<file path="src/rtl/cache_types_pkg.sv">
// Shared types and default geometry for the cache line <-> memory bus burst adapter.
package cache_types;

  localparam int unsigned DEF_LINE_BITS = 256;
  localparam int unsigned DEF_BUS_BITS  = 64;
  localparam int unsigned DEF_ADDR_BITS = 32;

  typedef enum logic [1:0] {
    IDLE     = 2'd0,
    RD_WAIT  = 2'd1,
    RD_DRAIN = 2'd2,
    WR_BURST = 2'd3
  } adapter_state_t;

endpackage

</file>
<file path="src/rtl/burst_line_buffer.sv">
// BEATS x BUS_BITS slot array shared by the fill path (per-slot writes) and the
// writeback path (full-line load, per-beat read-out).
module burst_line_buffer #(
  parameter int unsigned BEATS    = 4,
  parameter int unsigned BUS_BITS = 64,
  localparam int unsigned IDX_W   = $clog2(BEATS)
) (
  input  logic                            i_clk,
  input  logic                            i_rst,
  input  logic                            i_load,
  input  logic [BEATS*BUS_BITS-1:0]       i_line,
  input  logic                            i_wr_en,
  input  logic [IDX_W-1:0]                i_wr_slot,
  input  logic [BUS_BITS-1:0]             i_wr_data,
  input  logic [IDX_W-1:0]                i_rd_slot,
  output logic [BUS_BITS-1:0]             o_rd_data,
  output logic [(BEATS-1)*BUS_BITS-1:0]   o_fill_prefix
);

  logic [BUS_BITS-1:0] r_slots [BEATS];

  always_ff @(posedge i_clk) begin
    if (i_rst) begin
      for (int i = 0; i < int'(BEATS); i++) begin
        r_slots[i] <= '0;
      end
    end else if (i_load) begin
      for (int i = 0; i < int'(BEATS); i++) begin
        r_slots[i] <= i_line[i*BUS_BITS +: BUS_BITS];
      end
    end else if (i_wr_en) begin
      r_slots[i_wr_slot] <= i_wr_data;
    end
  end

  assign o_rd_data = r_slots[i_rd_slot];

  // The last slot never feeds the fill response: the final beat bypasses straight from the bus.
  always_comb begin
    o_fill_prefix = '0;
    for (int i = 0; i < int'(BEATS) - 1; i++) begin
      o_fill_prefix[i*BUS_BITS +: BUS_BITS] = r_slots[i];
    end
  end

endmodule

</file>
<file path="src/rtl/burst_cache_adapter.sv">
// Cache line <-> memory bus burst adapter: splits writebacks into beats, coalesces
// tagged read beats into a line, and drains squashed reads instead of aborting them.
//
// state    | meaning
// IDLE     | no burst outstanding; read request wins over write
// RD_WAIT  | fill burst issued, collecting beats tagged with the latched address
// RD_DRAIN | fill squashed by a mispredict; swallowing its remaining beats
// WR_BURST | writeback in progress, beat 0 already accepted
module burst_cache_adapter
  import cache_types::*;
#(
  parameter int unsigned LINE_BITS = DEF_LINE_BITS,
  parameter int unsigned BUS_BITS  = DEF_BUS_BITS,
  parameter int unsigned ADDR_BITS = DEF_ADDR_BITS
) (
  input  logic                 i_clk,
  input  logic                 i_rst,
  input  logic [ADDR_BITS-1:0] i_cache_addr,
  input  logic                 i_cache_read,
  input  logic                 i_cache_write,
  input  logic [LINE_BITS-1:0] i_cache_wdata,
  output logic [LINE_BITS-1:0] o_cache_rdata,
  output logic                 o_cache_resp,
  output logic [ADDR_BITS-1:0] o_mem_addr,
  output logic                 o_mem_read,
  output logic                 o_mem_write,
  output logic [BUS_BITS-1:0]  o_mem_wdata,
  input  logic                 i_mem_ready,
  input  logic [BUS_BITS-1:0]  i_mem_rdata,
  input  logic [ADDR_BITS-1:0] i_mem_raddr,
  input  logic                 i_mem_rvalid,
  output logic                 o_request,
  output logic                 o_write_complete,
  input  logic                 i_branch_mispredict
);

  localparam int unsigned BEATS = LINE_BITS / BUS_BITS;
  localparam int unsigned CNT_W = $clog2(BEATS);
  localparam logic [CNT_W-1:0]     LAST_BEAT = CNT_W'(BEATS - 1);
  localparam logic [ADDR_BITS-1:0] OFFS_MASK = ADDR_BITS'(LINE_BITS / 8 - 1);

  adapter_state_t         r_state, w_state_nxt;
  logic [CNT_W-1:0]       r_beat_cnt, w_beat_cnt_nxt;
  logic [ADDR_BITS-1:0]   r_addr, w_addr_nxt;
  logic [ADDR_BITS-1:0]   w_addr_aligned;
  logic                   w_match;
  logic                   w_last_beat;
  logic                   w_buf_load;
  logic                   w_buf_wr_en;
  logic [BUS_BITS-1:0]    w_buf_rd_data;
  logic [LINE_BITS-BUS_BITS-1:0] w_fill_prefix;

  assign w_addr_aligned = i_cache_addr & ~OFFS_MASK;
  assign w_match        = i_mem_rvalid && (i_mem_raddr == r_addr);
  assign w_last_beat    = (r_beat_cnt == LAST_BEAT);
  assign o_request      = i_cache_read | i_cache_write;
  assign o_cache_rdata  = {i_mem_rdata, w_fill_prefix};

  burst_line_buffer #(
    .BEATS    (BEATS),
    .BUS_BITS (BUS_BITS)
  ) u_line_buf (
    .i_clk         (i_clk),
    .i_rst         (i_rst),
    .i_load        (w_buf_load),
    .i_line        (i_cache_wdata),
    .i_wr_en       (w_buf_wr_en),
    .i_wr_slot     (r_beat_cnt),
    .i_wr_data     (i_mem_rdata),
    .i_rd_slot     (r_beat_cnt),
    .o_rd_data     (w_buf_rd_data),
    .o_fill_prefix (w_fill_prefix)
  );

  always_ff @(posedge i_clk) begin
    if (i_rst) begin
      r_state    <= IDLE;
      r_beat_cnt <= '0;
      r_addr     <= '0;
    end else begin
      r_state    <= w_state_nxt;
      r_beat_cnt <= w_beat_cnt_nxt;
      r_addr     <= w_addr_nxt;
    end
  end

  always_comb begin
    w_state_nxt      = r_state;
    w_beat_cnt_nxt   = r_beat_cnt;
    w_addr_nxt       = r_addr;
    w_buf_load       = 1'b0;
    w_buf_wr_en      = 1'b0;
    o_mem_read       = 1'b0;
    o_mem_write      = 1'b0;
    o_cache_resp     = 1'b0;
    o_write_complete = 1'b0;
    o_mem_addr       = r_addr;
    o_mem_wdata      = w_buf_rd_data;

    case (r_state)
      IDLE: begin
        o_mem_addr  = w_addr_aligned;
        o_mem_wdata = i_cache_wdata[BUS_BITS-1:0];
        if (i_cache_read) begin
          o_mem_read = ~i_branch_mispredict;
          if (!i_branch_mispredict && i_mem_ready) begin
            w_addr_nxt     = w_addr_aligned;
            w_beat_cnt_nxt = '0;
            w_state_nxt    = RD_WAIT;
          end
        end else if (i_cache_write && !i_branch_mispredict) begin
          o_mem_write = 1'b1;
          // Beat 0 goes straight from the cache port; the buffer serves the rest.
          if (i_mem_ready) begin
            w_buf_load     = 1'b1;
            w_addr_nxt     = w_addr_aligned;
            w_beat_cnt_nxt = CNT_W'(1);
            w_state_nxt    = WR_BURST;
          end
        end
      end

      WR_BURST: begin
        o_mem_write = 1'b1;
        if (i_mem_ready) begin
          w_beat_cnt_nxt = r_beat_cnt + 1'b1;
          if (w_last_beat) begin
            o_cache_resp     = 1'b1;
            o_write_complete = 1'b1;
            w_state_nxt      = IDLE;
          end
        end
      end

      RD_WAIT: begin
        if (w_match) begin
          w_buf_wr_en    = 1'b1;
          w_beat_cnt_nxt = r_beat_cnt + 1'b1;
        end
        if (w_match && w_last_beat) begin
          o_cache_resp = ~i_branch_mispredict;
          w_state_nxt  = IDLE;
        end else if (i_branch_mispredict) begin
          w_state_nxt = RD_DRAIN;
        end
      end

      RD_DRAIN: begin
        if (w_match) begin
          w_beat_cnt_nxt = r_beat_cnt + 1'b1;
          if (w_last_beat) begin
            w_state_nxt = IDLE;
          end
        end
      end

      default: begin
        w_state_nxt = IDLE;
      end
    endcase

    if (i_rst) begin
      o_mem_read       = 1'b0;
      o_mem_write      = 1'b0;
      o_cache_resp     = 1'b0;
      o_write_complete = 1'b0;
    end
  end

endmodule
</file>
<file path="config.mk">
export PLATFORM = ihp-sg13g2
export DESIGN_NAME = burst_cache_adapter
export DESIGN_NICKNAME = d
export VERILOG_FILES = /design/src/rtl/cache_types_pkg.sv /design/src/rtl/burst_line_buffer.sv /design/src/rtl/burst_cache_adapter.sv
export SDC_FILE = /design/constraint.sdc
export NUM_CORES = 1
export LEC_CHECK = 0
export ABC_AREA = 1
export BUFFER_PORTS_ARGS = -buffer_cell sg13g2_buf_4
export CAP_MARGIN = 25
export CORE_ASPECT_RATIO = 1.75
export CORE_UTILIZATION = 45
export DETAILED_ROUTE_END_ITERATION = 7
export GPL_ROUTABILITY_DRIVEN = 0
export PLACE_DENSITY = 0.8
export SYNTH_ARGS = -nofsm -noshare
export SYNTH_HDL_FRONTEND = slang
export SYNTH_HIERARCHICAL = 1
export SYNTH_SLANG_ARGS = --single-unit
</file>
<file path="constraint.sdc">
create_clock -name i_clk -period 2.3 [get_ports i_clk]
set_input_delay 0.23 -clock i_clk [delete_from_list [all_inputs] [get_ports i_clk]]
set_output_delay 0.23 -clock i_clk [all_outputs]
set_load 0.01 [all_outputs]
</file>
==> reports/metrics.sh, run 1 <==
OUTCOME='completed'
WIRE_PER_INST_UM=32.0
CRITICALPATHCATEGORY='reg2reg'
TRITONCTS='done'
CRITICAL_PATH_DEPTH=14
CRIT_PATH_MAX_INCR_DELAY_NS=0.27
TIMING_WORST_SLEW_PIN_VALUE_NS=0.331
REG2REG_DEPTH=14
GRT_MAX_DEGREE=9
COMPOUND_CELL_AREA_SHARE_OF_THE_YOSYS_NETLIST_PCT=7.54
INITIAL_DETAILED_ROUTING_VIOLATION_COUNT=1550
SYNTHFLOPTYPE='sg13g2_dfrbpq_1'
TIMING.CRITICAL_PATH.MAX_DELAY_FAMILY='simple AND/OR/NAND/NOR gates'
ROUTED_VIA_DENSITY=5.69
DR_TOTAL_VIAS=21500
FINALMAXSLEWVIOLATIONS=0
POSTCTSSETUPBUFFERS=0
CRIT_TOP_CELL='sg13g2_buf_4'
POST_SYNTH_AND_OR_NAND_NOR_AREA_FRACTION_PCT=39.4
MULTIINPUTGATEAREA_MM2=0.0189
GRT.TOTAL_USAGE_PCT=14.7
DIEHEIGHT_UM=416
SYNTH_COMB_AREA_LEADER='simple AND/OR/NAND/NOR gates'
FINISH.CELL_COUNT_WITHOUT_FILLERS=3778
SYNTH.TOP_CELL.AREA_SHARE_PCT=37.6
ANTENNA_VIOLATIONS_BEFORE_REPAIR=0
P_LEAK_nW=2280
YOSYSMOSTFREQUENTCELL='sg13g2_nand2_1'
PLACEMENT.IO_BUFFERS=737
CLOCK_PATH_BUFFERS=3
FIN_WORST_HOLD_SLACK_NS=0.165
SYN-INSTANCE-COUNT=2637
MAXCAP_VIOLATIONS=0
SYNTH_COMMON_CELLS='sg13g2_nand2_1, sg13g2_dfrbpq_1, sg13g2_nand3_1'
TIMING.REG2REG.SETUP_SLACK_NS=0.18
CORE.ROWCOUNT=100
ROUTEDLENGTHMETAL2_UM=59900
MAXSLEWHEADROOM_PCT=86.8
MAX_FREQ_MHz=472
FINAL_NETS=4166
SYNTH_XOR_XNOR_AREA_SHARE_PCT=0.582
TNS_NS=0
WORST_EP_ARRIVAL_TIME_NS=2.27
FIRSTDRTPASSITERS=5
FINAL_CORE_UTIL_PCT=62.8
INSERTION_DELAY_NS=0.27
IRDROPWORSTVDD_mV=7.72
SYNTH_CELL_TYPES=35
MAX_FANOUT_VIOLATION_COUNT=0
TAP_CELLS=0
START_UTIL_PCT=45.5
UNREPAIRED_SETUP_ENDPOINTS_AFTER_GLOBAL_ROUTING='false'
DIEWIDTH_UM=253
POWER_DENSITY_mW_PER_MM2=320
CLOCK_BUFFERS_CREATED_BY_TRITONCTS=45
WHS_PATH_DEPTH=3
AREA_OF_THE_PLACEABLE_CORE_MM2=0.0822
POWER.TOTAL_W=0.0165
CLOCK-SINKS=287
CRITICAL_PATH.CELL_CHAIN='inv_2, nand2_2, o21ai_1, nor3_1, nand4_1, nor4_1, and3_1, nand3_1, buf_4, buf_4, buf_1, nor3_2, nor2b_1, nand2_1'
PATH_MAX_FANOUT=8
CRITICAL_PATH.N_BUFFERS_INVERTERS=4
SYNTH.YOSYS.WARNINGS=4
LAYOUT.AREA.SEQ_MM2=0.0141
CTS.ROOT.BUFFER_CELL='sg13g2_buf_16'
PLACE.DETAILED.HPWL_UM=102000
DESIGN.PORTCOUNT=748
SYN-MEAN-INSTANCE-AREA_UM2=14.2
DRC_ERRORS=0
TIMING.CRITICAL_PATH.TO_TYPE='register'
SYNTH.CELL_AREA_MM2=0.0374
CTS_HTREE_LEVELS=3
CP.REQUIRED_NS=2.45
ROUTE.FINAL.WIRE_LENGTH_UM=121000
GRT_PASS1_WL_UM=173000
FIRST_GLOBAL_VIAS=21500
SYNTH_AREA_LEADERS='sg13g2_dfrbpq_1, sg13g2_nand2_1, sg13g2_nor3_2, sg13g2_nand3_1, sg13g2_nor2b_1'
FINALHOLDVIOLATIONS=0
SEQ_AREA_FRAC_SYNTH_PCT=37.6
METAL3WIRELENGTH_UM=55000
ANTENNA-DIODE-COUNT=0
METAL4ROUTEDLENGTH_UM=5770
SYNTHDOMINANTAREACELLTYPE='sg13g2_dfrbpq_1'
DRIVE_ABOVE_1_SHARE_PCT=30.3
LAYOUT-AREA-OVERHEAD-VS-SYNTH_PCT=38.1
CP_SLOWEST_CELL='sg13g2_and3_1'
CRITPATHLAUNCHTYPE='register'
WORST_CLOCK_SKEW_NS=0.00726
TIMING.FINAL.CRIT_SHARE_PCT=92.2
DIE_AREA_MM2=0.105
HOLD_PATH_CLASS='in2reg'
CLOCK_TRANSITION_AT_THE_REGISTER_CLOCK_PINS_ON_THE_WORST_SETUP_AND_HOLD_PATHS_AFTER_CTS_NS=0.03
POST_PLACEMENT_CELL_COUNT=3728
FINALSETUPVIOLCOUNT=0
GLOBAL_ROUTE.OVERFLOW_TOTAL=0
NUMBER_OF_SYNTHESIZED_REGISTER_BITS=287
NUM-FILL-CELLS=4397
POST_SYNTH_MUX_AREA_SHARE_PCT=3.10
POST-ROUTE-MIN-PERIOD_NS=2.12
POSTROUTEANTENNANETS=0
[stage by stage]
step / setup WS, ns / instance area [um^2]
after global placement: 0.179 / 49400
after detailed placement: 0.149 / 49400
after CTS: 0.170 / 51600
after floorplan: 0.816 / 39500
final: 0.179 / 51600
after global routing: 0.0137 / 51600
[sequential cells by signal, indices dropped and copies added, names as in the netlist]
signal,count
r_addr,27
u_line_buf/r_slots,256
r_state,2
r_beat_cnt,2
[report_power, final]
part / internal [W] / switching (W)
clock network: 0.00310 / 0.00162
registers: 0.00711 / 0.000160
logic: 0.00196 / 0.00258
total: 0.0122 / 0.00436
[layer usage]
| layer | share of wire, % | track usage, % | vias to the layer above |
|---|---|---|---|
| Metal5 | 0.095 | 0 | - |
| Metal4 | 4.8 | 0.657 | 11 |
| Metal1 | - | - | 10900 |
| Metal3 | 46 | 23.4 | 788 |
| Metal2 | 50 | 36.1 | 9841 |
[final timing paths]
check | from | end
setup / recovery | r_addr[21]$_SDFFE_PP0P_ | u_line_buf/r_slots[0][27]$_DFFE_PP_
hold / removal | i_cache_addr[29] | r_addr[29]$_SDFFE_PP0P_
setup reg to reg | r_addr[21]$_SDFFE_PP0P_ | u_line_buf/r_slots[0][27]$_DFFE_PP_
hold reg to reg | u_line_buf/r_slots[3][62]$_DFFE_PP_ | u_line_buf/r_slots[3][62]$_DFFE_PP_
[layout by cell type, fill, tap and decap left out]
| master | netlist | final |
|---|---|---|
| sg13g2_tielo | 1 | 5 |
| sg13g2_mux2_1 | 64 | 64 |
| sg13g2_o21ai_1 | 58 | 58 |
| sg13g2_a22oi_1 | 69 | 69 |
| sg13g2_a21oi_2 | 2 | 2 |
| sg13g2_nor2b_2 | 1 | 1 |
| sg13g2_buf_1 | 92 | 286 |
| sg13g2_nand3_1 | 265 | 265 |
| sg13g2_nor4_1 | 4 | 4 |
| sg13g2_nand2b_1 | 2 | 2 |
| sg13g2_buf_2 | 111 | 34 |
| sg13g2_dfrbpq_1 | 287 | 287 |
| sg13g2_xor2_1 | 4 | 4 |
| sg13g2_or2_1 | 1 | 1 |
| sg13g2_nor3_2 | 240 | 241 |
| sg13g2_nor2_2 | 21 | 21 |
| sg13g2_and3_1 | 1 | 1 |
| sg13g2_nand2_1 | 704 | 704 |
| sg13g2_nand2_2 | 14 | 14 |
| sg13g2_nor3_1 | 22 | 21 |
| sg13g2_a21o_1 | 1 | 1 |
| sg13g2_nor2_1 | 20 | 20 |
| sg13g2_nand3b_1 | 1 | 1 |
| sg13g2_nor2b_1 | 260 | 260 |
| sg13g2_a221oi_1 | 1 | 1 |
| sg13g2_xnor2_1 | 11 | 11 |
| sg13g2_tiehi | 2 | 287 |
| sg13g2_inv_2 | 11 | 11 |
| sg13g2_buf_8 | 9 | 8 |
| sg13g2_a21oi_1 | 164 | 164 |
| sg13g2_inv_1 | 105 | 106 |
| sg13g2_buf_4 | 44 | 754 |
| sg13g2_nand4_1 | 10 | 10 |
| sg13g2_buf_16 | 24 | 49 |
| sg13g2_inv_4 | 11 | 11 |
[tightest hold or removal path, stage by stage]
cell and delay, ns:
sg13g2_buf_4 0.06, sg13g2_o21ai_1 0.08, sg13g2_a21oi_1 0.03
[cell type report]
cell class	instances	share of cell area [%]
Clock buffer	49	4.30
Clock inverter	1	0.0105
Inverter	127	1.49
Multi-Input combinational cell	1940	36.7
Sequential cell	287	27.2
Tie cell	292	4.10
Timing Repair Buffer	1082	26.2
[kinds of logic (layout without fill, tap and decap cells)]
group	after synthesis	count (layout)
multiplexers	64	64
flip-flops	287	287
other	3	292
AO/OA/AOI/OAI	295	295
buffers and inverters	407	1259
XOR/XNOR	15	15
AND/OR/NAND/NOR	1566	1566
[what timing repair did]
| action | CTS | global route |
|---|---|---|
| hold buffers | 0 | 0 |
| endpoints found under the setup margin | 0 | 1 |
| resized for setup | 0 | 1 |
No activity file was read; power rests on OpenSTA's default activity.
==> run 2: changes to the inputs <==
--- a/config.mk
+++ b/config.mk
@@ -5,14 +5,13 @@
 export SDC_FILE = /design/constraint.sdc
 export NUM_CORES = 1
 export LEC_CHECK = 0
-export ABC_AREA = 1
 export BUFFER_PORTS_ARGS = -buffer_cell sg13g2_buf_4
 export CAP_MARGIN = 25
 export CORE_ASPECT_RATIO = 1.75
-export CORE_UTILIZATION = 45
+export CORE_UTILIZATION = 55
 export DETAILED_ROUTE_END_ITERATION = 7
 export GPL_ROUTABILITY_DRIVEN = 0
-export PLACE_DENSITY = 0.8
+export PLACE_DENSITY = 0.95
 export SYNTH_ARGS = -nofsm -noshare
 export SYNTH_HDL_FRONTEND = slang
 export SYNTH_HIERARCHICAL = 1
==> reports/metrics.sh, run 2 <==
CRIT-REG2REG-CAPTURE='u_line_buf/r_slots[0][25]$_DFFE_PP_'
ROUTEDLENGTHMETAL2_UM=52400  # -12%
TIMING.REG2REG.SETUP_SLACK_NS=0.05  # -0.13 ns
SYNTH_AREA_LEADERS='sg13g2_dfrbpq_1, sg13g2_a22oi_1, sg13g2_nand3_1, sg13g2_mux4_1, sg13g2_nand2_1'
GLOBAL_ROUTE.OVERFLOW_TOTAL=0  # unchanged
LAYOUT_COMMON_CELLS='sg13g2_buf_4, sg13g2_nand2_1, sg13g2_dfrbpq_1, sg13g2_tiehi, sg13g2_nand3_1'
CORE.ROWCOUNT=81  # -19%
LEADING_CELL_TYPE_IN_THE_LAYOUT_FILL_AND_TAPS_EXCLUDED='sg13g2_buf_4'
REG2REG_DEPTH=13  # -1
WORST_EP_ARRIVAL_TIME_NS=2.40  # +0.13 ns
POSTROUTEANTENNANETS=0  # unchanged
FINALSETUPVIOLCOUNT=0  # unchanged
LAYOUT-AREA-OVERHEAD-VS-SYNTH_PCT=48.5
INITIAL_DETAILED_ROUTING_VIOLATION_COUNT=2557  # +65%
CTS.ROOT.BUFFER_CELL='sg13g2_buf_16'
DIEHEIGHT_UM=344  # -17%
POST-ROUTE-MIN-PERIOD_NS=2.25  # +0.133 ns
REGMOSTFLOPS='u_line_buf/r_slots'
DP_SLACK_NS=-0.0657  # -0.215 ns
DESIGN.PORTCOUNT=748  # unchanged
MAX_FREQ_MHz=444  # -5.9%
GRT_PASS1_WL_UM=169000  # -2.4%
CRITICAL_PATH.N_BUFFERS_INVERTERS=4  # unchanged
ANTENNA_VIOLATIONS_BEFORE_REPAIR=0  # unchanged
ROUTED_VIA_DENSITY=7.23  # +27%
PLACEMENT.IO_BUFFERS=737  # unchanged
PATH_MAX_FANOUT=8  # unchanged
WIRE_PER_INST_UM=43.1  # +35%
HIGHEST_METAL_LAYER_WITH_SIGNAL_WIRES='Metal5'
TIMING.FINAL.CRIT_SHARE_PCT=98.0  # +5.8 points
WHS_PATH_DEPTH=3  # unchanged
ROUTE.FINAL.WIRE_LENGTH_UM=120000  # -0.94%
SYNTH_COMMON_CELLS='sg13g2_nand2_1, sg13g2_dfrbpq_1, sg13g2_nand3_1'
SYN-INSTANCE-COUNT=1666  # -37%
FIRSTDRTPASSITERS=5  # unchanged
WORST_CLOCK_SKEW_NS=0.0103  # +0.00309 ns
CRITPATHLAUNCHTYPE='register'
CLOCK_TRANSITION_AT_THE_REGISTER_CLOCK_PINS_ON_THE_WORST_SETUP_AND_HOLD_PATHS_AFTER_CTS_NS=0.03  # about the same
CRITICALPATHCATEGORY='reg2reg'
GRT.TOTAL_USAGE_PCT=21.1  # +6.4 points
POSTCTSHOLDBUFS=0  # unchanged
CTS_HTREE_LEVELS=3  # unchanged
SYNTHDOMINANTAREACELLTYPE='sg13g2_dfrbpq_1'
TIMING.CRITICAL_PATH.TO_TYPE='register'
FIN_WORST_HOLD_SLACK_NS=0.132  # -0.0327 ns
ANTENNA-DIODE-COUNT=0  # unchanged
WORST_HOLD_PATH.ENDPOINT='r_addr[24]$_SDFFE_PP0P_'
CP.REQUIRED_NS=2.45  # about the same
HOLD_PATH_CLASS='in2reg'
NUM-FILL-CELLS=1559  # -65%
CLOCK_BUFFERS_CREATED_BY_TRITONCTS=45  # unchanged
SYNTH.YOSYS.WARNINGS=4  # unchanged
FINALMAXSLEWVIOLATIONS=0  # unchanged
CLOCK-SINKS=287  # unchanged
START_UTIL_PCT=55.7  # +10 points
FINAL_NETS=3165  # -24%
SYNTH.CELL_AREA_MM2=0.0300  # -20%
TIMING.CRITICAL_PATH.MAX_DELAY_FAMILY='simple AND/OR/NAND/NOR gates'
TAP_CELLS=0  # unchanged
CRITICAL_PATH.CELL_CHAIN='xnor2_1, nand4_1, nor4_2, nand4_1, buf_2, nor2_2, nand2b_1, nor3_2, buf_4, buf_2, buf_2, a22oi_1, nand2_1'
GRT_MAX_DEGREE=9  # unchanged
DIEWIDTH_UM=212  # -16%
DR_TOTAL_VIAS=20100  # -6.6%
UNREPAIRED_SETUP_ENDPOINTS_AFTER_GLOBAL_ROUTING='true'
CLOCK_PATH_BUFFERS=3  # unchanged
CRIT_PATH_MAX_INCR_DELAY_NS=0.24  # -0.03 ns
MAXSLEWHEADROOM_PCT=81.6  # -5.2 points
SYN-MEAN-INSTANCE-AREA_UM2=18.0  # +27%
TIMING_WORST_SLEW_PIN_VALUE_NS=0.461  # +0.130 ns
MAX_REG_FLOPS=256  # unchanged
MAXCAP_VIOLATIONS=0  # unchanged
POST-ROUTE-WORST-SETUP-SLACK_NS=0.0460  # -0.133 ns
SYNTHFLOPTYPE='sg13g2_dfrbpq_1'
YOSYSMOSTFREQUENTCELL='sg13g2_nand2_1'
P_LEAK_nW=1090  # -52%
INSERTION_DELAY_NS=0.28  # about the same
TIMING.HOLD.WORST.START='i_cache_addr[24]'
POWER_DENSITY_mW_PER_MM2=304  # -5.2%
SYNTH.TOP_CELL.AREA_SHARE_PCT=46.8  # +9.2 points
SYNTH_CELL_TYPES=36  # +2.9%
NUMBER_OF_SYNTHESIZED_REGISTER_BITS=287  # unchanged
PLACE.DETAILED.HPWL_UM=89300  # -13%
TRITONCTS='done'
DRIVE_ABOVE_1_SHARE_PCT=31.2  # +0.85 points
CP_SLOWEST_CELL='sg13g2_dfrbpq_1'
IRDROPWORSTVDD_mV=4.45  # -42%
AREA_OF_THE_PLACEABLE_CORE_MM2=0.0539  # -34%
FINALHOLDVIOLATIONS=0  # unchanged
DIE_AREA_MM2=0.0729  # -31%
METAL4ROUTEDLENGTH_UM=17600  # +210%
CRIT_TOP_CELL='sg13g2_buf_2'
FIRST_GLOBAL_VIAS=19100  # -11%
DRC_ERRORS=0  # unchanged
REGTOREGSTARTPOINT='r_addr[30]$_SDFFE_PP0P_'
OUTCOME='completed'
SEQ_AREA_FRAC_SYNTH_PCT=46.8  # +9.2 points
METAL3WIRELENGTH_UM=49200  # -11%
LAYOUT_TOP_REGISTERS='u_line_buf/r_slots: 256 flops, r_addr: 27 flops'
MAX_FANOUT_VIOLATION_COUNT=0  # unchanged
[run 2: metal layers]
metal / vias up / global-route usage (%)
Metal1: 8310 / -
Metal2: 9563 / 52.3
Metal3: 2121 / 29.6
Metal4: 70 / 5.38
Metal5: - / 0.0768
[run 2: cells by family (layout without fill, tap and decap cells)]
| group | Yosys count | count (layout) | synth area share, % |
|---|---|---|---|
| simple gates | 658 | 658 | 18.4 |
| compound gates | 299 | 299 | 10.6 |
| flops | 287 | 287 | 46.8 |
| buf+inv | 235 | 1057 | 9.08 |
| mux | 156 | 156 | 13.7 |
| xor+xnor | 28 | 28 | 1.35 |
| other cells | 3 | 292 | 0.0725 |
[run 2: worst max-delay path by stage]
stage                             from                             endpoint  slack, ns  cells after the start
2_1_floorplan          i_mem_raddr[24]  u_line_buf/r_slots[0][35]$_DFFE_PP_       0.65                     12
3_3_place_gp           i_mem_raddr[24]  u_line_buf/r_slots[1][22]$_DFFE_PP_       0.17                     12
3_5_place_dp           i_mem_raddr[29]  u_line_buf/r_slots[0][21]$_DFFE_PP_      -0.07                     13
4_1_cts        r_addr[30]$_SDFFE_PP0P_  u_line_buf/r_slots[0][21]$_DFFE_PP_       0.06                     13
5_1_grt        r_addr[30]$_SDFFE_PP0P_  u_line_buf/r_slots[0][20]$_DFFE_PP_      -0.03                     12
6_report       r_addr[30]$_SDFFE_PP0P_  u_line_buf/r_slots[0][25]$_DFFE_PP_       0.05                     13
[run 2: per-stage QoR]
| stage | std cells | setup TNS [ns] | total power [W] | util [%] | area (um^2) |
|---|---|---|---|---|---|
| 2_1_floorplan | 1955 | 0 | 0.00776 | - | 32100 |
| 3_3_place_gp | 2721 | 0 | 0.00870 | 78.5 | 42300 |
| 3_5_place_dp | 2724 | -0.398 | 0.00876 | 78.5 | 42300 |
| 4_1_cts | 2775 | 0 | 0.0134 | 82.7 | 44600 |
| 5_1_grt | 2777 | -0.170 | 0.0138 | 82.7 | 44600 |
| 6_report | 2777 | 0 | 0.0136 | 82.7 | 44600 |
[run 2: area by class of cell]
type	count	area [um^2]	area share [%]
tie	292	2120	4.75
clock buffer	49	2220	4.98
inverter	8	43.5	0.0976
multi-input combinational	1141	13300	29.7
sequential	287	14100	31.5
clock inverter	1	5.44	0.0122
timing repair buffer	999	12900	29.0
[run 2: timing repair]
item | in CTS | in global routing
endpoints found under the setup margin | 64 | 22
setup buffers | 1 | 2
pin swaps | 2 | 4
gates cloned | 0 | 0
resized for setup | 3 | 4
endpoints found under the hold margin | 0 | 0
[run 2: power breakdown]
part | internal [W] | total, W | switching, W
sequential | 0.00692 | 0.00700 | 0.0000770
combinational | 0.000985 | 0.00182 | 0.000839
clock | 0.00310 | 0.00473 | 0.00163
[run 2: worst min-delay path, cell delays in order]
cell and delay (ns):
sg13g2_buf_4 0.06, sg13g2_nand2_1 0.03, sg13g2_a21oi_1 0.05
==> run 3: changes to the inputs <==
--- a/config.mk
+++ b/config.mk
@@ -11,7 +11,7 @@
 export CORE_UTILIZATION = 55
 export DETAILED_ROUTE_END_ITERATION = 7
 export GPL_ROUTABILITY_DRIVEN = 0
-export PLACE_DENSITY = 0.95
+export PLACE_DENSITY = 0.89
 export SYNTH_ARGS = -nofsm -noshare
 export SYNTH_HDL_FRONTEND = slang
 export SYNTH_HIERARCHICAL = 1
==> reports/metrics.sh, run 3 (synthesis results as in run 2) <==
PLACED_AREA_MM2=0.0422  # -0.34%
CTS_HTREE_LEVELS=3  # unchanged
OUTCOME='completed'
DIEWIDTH_UM=212  # unchanged
ROUTED_VIA_DENSITY=6.77  # -6.3%
FINALHOLDVIOLATIONS=0  # unchanged
FINAL_CORE_UTIL_PCT=82.4  # -0.31 points
SWITCHING_POWER_W=0.00244  # -4.1%
SWITCHING_SHARE_PCT=18.2  # -0.63 points
INTERNAL_POWER_W=0.0110  # about the same
POST-ROUTE-MIN-PERIOD_NS=2.16  # -0.0898 ns
POSTROUTEANTENNANETS=0  # unchanged
GLOBAL_ROUTE.OVERFLOW_TOTAL=0  # unchanged
POWER.TOTAL_W=0.0134  # -0.79%
REGTOREGSTARTPOINT='r_addr[24]$_SDFFE_PP0P_'
MAX_FREQ_MHz=462  # +4.1%
NUM-FILL-CELLS=1808  # +16%
INSERTION_DELAY_NS=0.28  # about the same
CLOCK_TRANSITION_AT_THE_REGISTER_CLOCK_PINS_ON_THE_WORST_SETUP_AND_HOLD_PATHS_AFTER_CTS_NS=0.03  # about the same
DR_TOTAL_VIAS=18700  # -6.6%
PATH_MAX_FANOUT=8  # unchanged
IRDROPWORSTVDD_mV=5.54  # +25%
LAYOUT-AREA-OVERHEAD-VS-SYNTH_PCT=48.0
MAXSLEWHEADROOM_PCT=85.0  # +3.4 points
START_UTIL_PCT=55.7  # unchanged
LEADING_CELL_TYPE_IN_THE_LAYOUT_FILL_AND_TAPS_EXCLUDED='sg13g2_buf_4'
MAX_FANOUT_VIOLATION_COUNT=0  # unchanged
PLACEMENT.IO_BUFFERS=737  # unchanged
TIMING.CRITICAL_PATH.TO_TYPE='register'
HIGHEST_METAL_LAYER_WITH_SIGNAL_WIRES='Metal5'
GRT_MAX_DEGREE=9  # unchanged
TIMING_WORST_SLEW_PIN_VALUE_NS=0.376  # -0.0855 ns
ANTENNA-DIODE-COUNT=0  # unchanged
REGMOSTFLOPS='u_line_buf/r_slots'
INITIAL_DETAILED_ROUTING_VIOLATION_COUNT=2308  # -9.7%
MAXCAP_VIOLATIONS=0  # unchanged
FIN_WORST_HOLD_SLACK_NS=0.133  # +0.000579 ns
TAP_CELLS=0  # unchanged
TIMING.HOLD.WORST.START='i_cache_addr[13]'
DRIVE_ABOVE_1_SHARE_PCT=31.1  # -0.066 points
POWER.CLOCK.FRACTION_PCT=34.9  # about the same
DESIGN.PORTCOUNT=748  # unchanged
CP.REQUIRED_NS=2.44  # about the same
ANTENNA_VIOLATIONS_BEFORE_REPAIR=0  # unchanged
DRC_ERRORS=0  # unchanged
CRIT_START='r_addr[24]$_SDFFE_PP0P_'
FINALMAXSLEWVIOLATIONS=0  # unchanged
METAL3WIRELENGTH_UM=46100  # -6.3%
ROUTE.FINAL.WIRE_LENGTH_UM=107000  # -10%
FIRSTDRTPASSITERS=6  # +1
GRT_PASS1_WL_UM=153000  # -9.1%
TIMING.FINAL.CRIT_SHARE_PCT=94.1  # -3.9 points
CLOCK-SINKS=287  # unchanged
DIE_AREA_MM2=0.0729  # unchanged
TNS_NS=0  # unchanged
HOLD_PATH_CLASS='in2reg'
FINALSETUPVIOLCOUNT=0  # unchanged
WORST_EP_ARRIVAL_TIME_NS=2.31  # -0.09 ns
PLACE.DETAILED.HPWL_UM=84700  # -5.1%
CORE.ROWCOUNT=81  # unchanged
DIEHEIGHT_UM=344  # unchanged
POWER_DENSITY_mW_PER_MM2=302  # -0.42%
P_COMB_SHARE_PCT=13.1  # -0.4 points
METAL4ROUTEDLENGTH_UM=13100  # -26%
GRT.TOTAL_USAGE_PCT=19.0  # -2.1 points
TRITONCTS='done'
WIRE_PER_INST_UM=38.8  # -10%
P_LEAK_nW=1050  # -3.3%
DESIGN_AREA_MM2=0.0445  # -0.37%
CRITICALPATHCATEGORY='reg2reg'
FIRST_GLOBAL_VIAS=18000  # -5.6%
ROUTEDLENGTHMETAL2_UM=48000  # -8.5%
AREA_OF_THE_PLACEABLE_CORE_MM2=0.0539  # unchanged
UNREPAIRED_SETUP_ENDPOINTS_AFTER_GLOBAL_ROUTING='false'
SEQ_POWER_SHARE_PCT=52.0  # +0.4 points
CLOCK_PATH_BUFFERS=3  # unchanged
CRITPATHLAUNCHTYPE='register'
LAYOUT_COMMON_CELLS='sg13g2_buf_4, sg13g2_nand2_1, sg13g2_dfrbpq_1, sg13g2_tiehi, sg13g2_nand3_1'
MAX_REG_FLOPS=256  # unchanged
FINAL_NETS=3158  # -0.22%
LAYOUT_TOP_REGISTERS='u_line_buf/r_slots: 256 flops, r_addr: 27 flops'
CLOCK_BUFFERS_CREATED_BY_TRITONCTS=45  # unchanged
WORST_CLOCK_SKEW_NS=0.00746  # -0.00288 ns
CTS.ROOT.BUFFER_CELL='sg13g2_buf_16'
==> run 3: changes by cell type in the layout (fill, tap and decap cells not counted), sizes merged <==
cell / change
buf: -7
==> run 3: path summary, 6_finish.rpt <==
path,to,slack (ns),depth (start not counted)
worst max-delay path,u_line_buf/r_slots[0][44]$_DFFE_PP_,0.14,13
worst min-delay path,r_addr[13]$_SDFFE_PP0P_,0.13,3
worst max register to register,u_line_buf/r_slots[0][44]$_DFFE_PP_,0.14,13
worst min register to register,u_line_buf/r_slots[3][27]$_DFFE_PP_,0.29,2
==> run 3: metal layers <==
layer / vias to the layer above / GRT usage (%)
Metal1: 8299 / -
Metal2: 8825 / 47.0
Metal3: 1581 / 27.9
Metal4: 41 / 3.54
Metal5: - / 0
==> run 3: repair_timing <==
| action | CTS | global route |
|---|---|---|
| resized for setup | 1 | 1 |
| hold buffers | 0 | 0 |
| pin swaps | 0 | 2 |
| setup endpoints to repair | 2 | 78 |
| setup buffers | 0 | 2 |
==> run 3: cell type report <==
cell class	count	area [um^2]	area share [%]
sequential	287	14100	31.6
tie	292	2120	4.77
timing repair buffer	992	12800	28.7
inverter	8	43.5	0.0980
clock buffer	49	2220	5.00
multi-input combinational	1141	13200	29.8
clock inverter	1	5.44	0.0122
==> run 3: power groups by stage <==
stage / logic [W] / clock network, W / registers, W
after floorplan: 0.000724 / 0 / 0.00703
after global placement: 0.00166 / 0 / 0.00704
after detailed placement: 0.00169 / 0 / 0.00704
after CTS: 0.00172 / 0.00466 / 0.00699
after global routing: 0.00184 / 0.00484 / 0.00700
final: 0.00176 / 0.00469 / 0.00699
==> run 3: per-stage QoR <==
stage | worst slack, ns | cells
floorplan | 0.647 | 1955
global placement | 0.102 | 2717
detailed placement | -0.0332 | 2718
CTS | 0.0343 | 2768
global route | 0.00126 | 2770
finish | 0.136 | 2770
==> run 3: critical path, stage by stage, from the launching register on <==
cell,delay (ns)
sg13g2_dfrbpq_1,0.20
sg13g2_xor2_1,0.13
sg13g2_or4_1,0.21
sg13g2_nor4_2,0.17
sg13g2_nand4_1,0.16
sg13g2_buf_4,0.12
sg13g2_nor2_2,0.11
sg13g2_nand2b_1,0.13
sg13g2_nor3_2,0.16
sg13g2_buf_8,0.14
sg13g2_buf_2,0.10
sg13g2_buf_1,0.17
sg13g2_a22oi_1,0.16
sg13g2_nand2_1,0.07
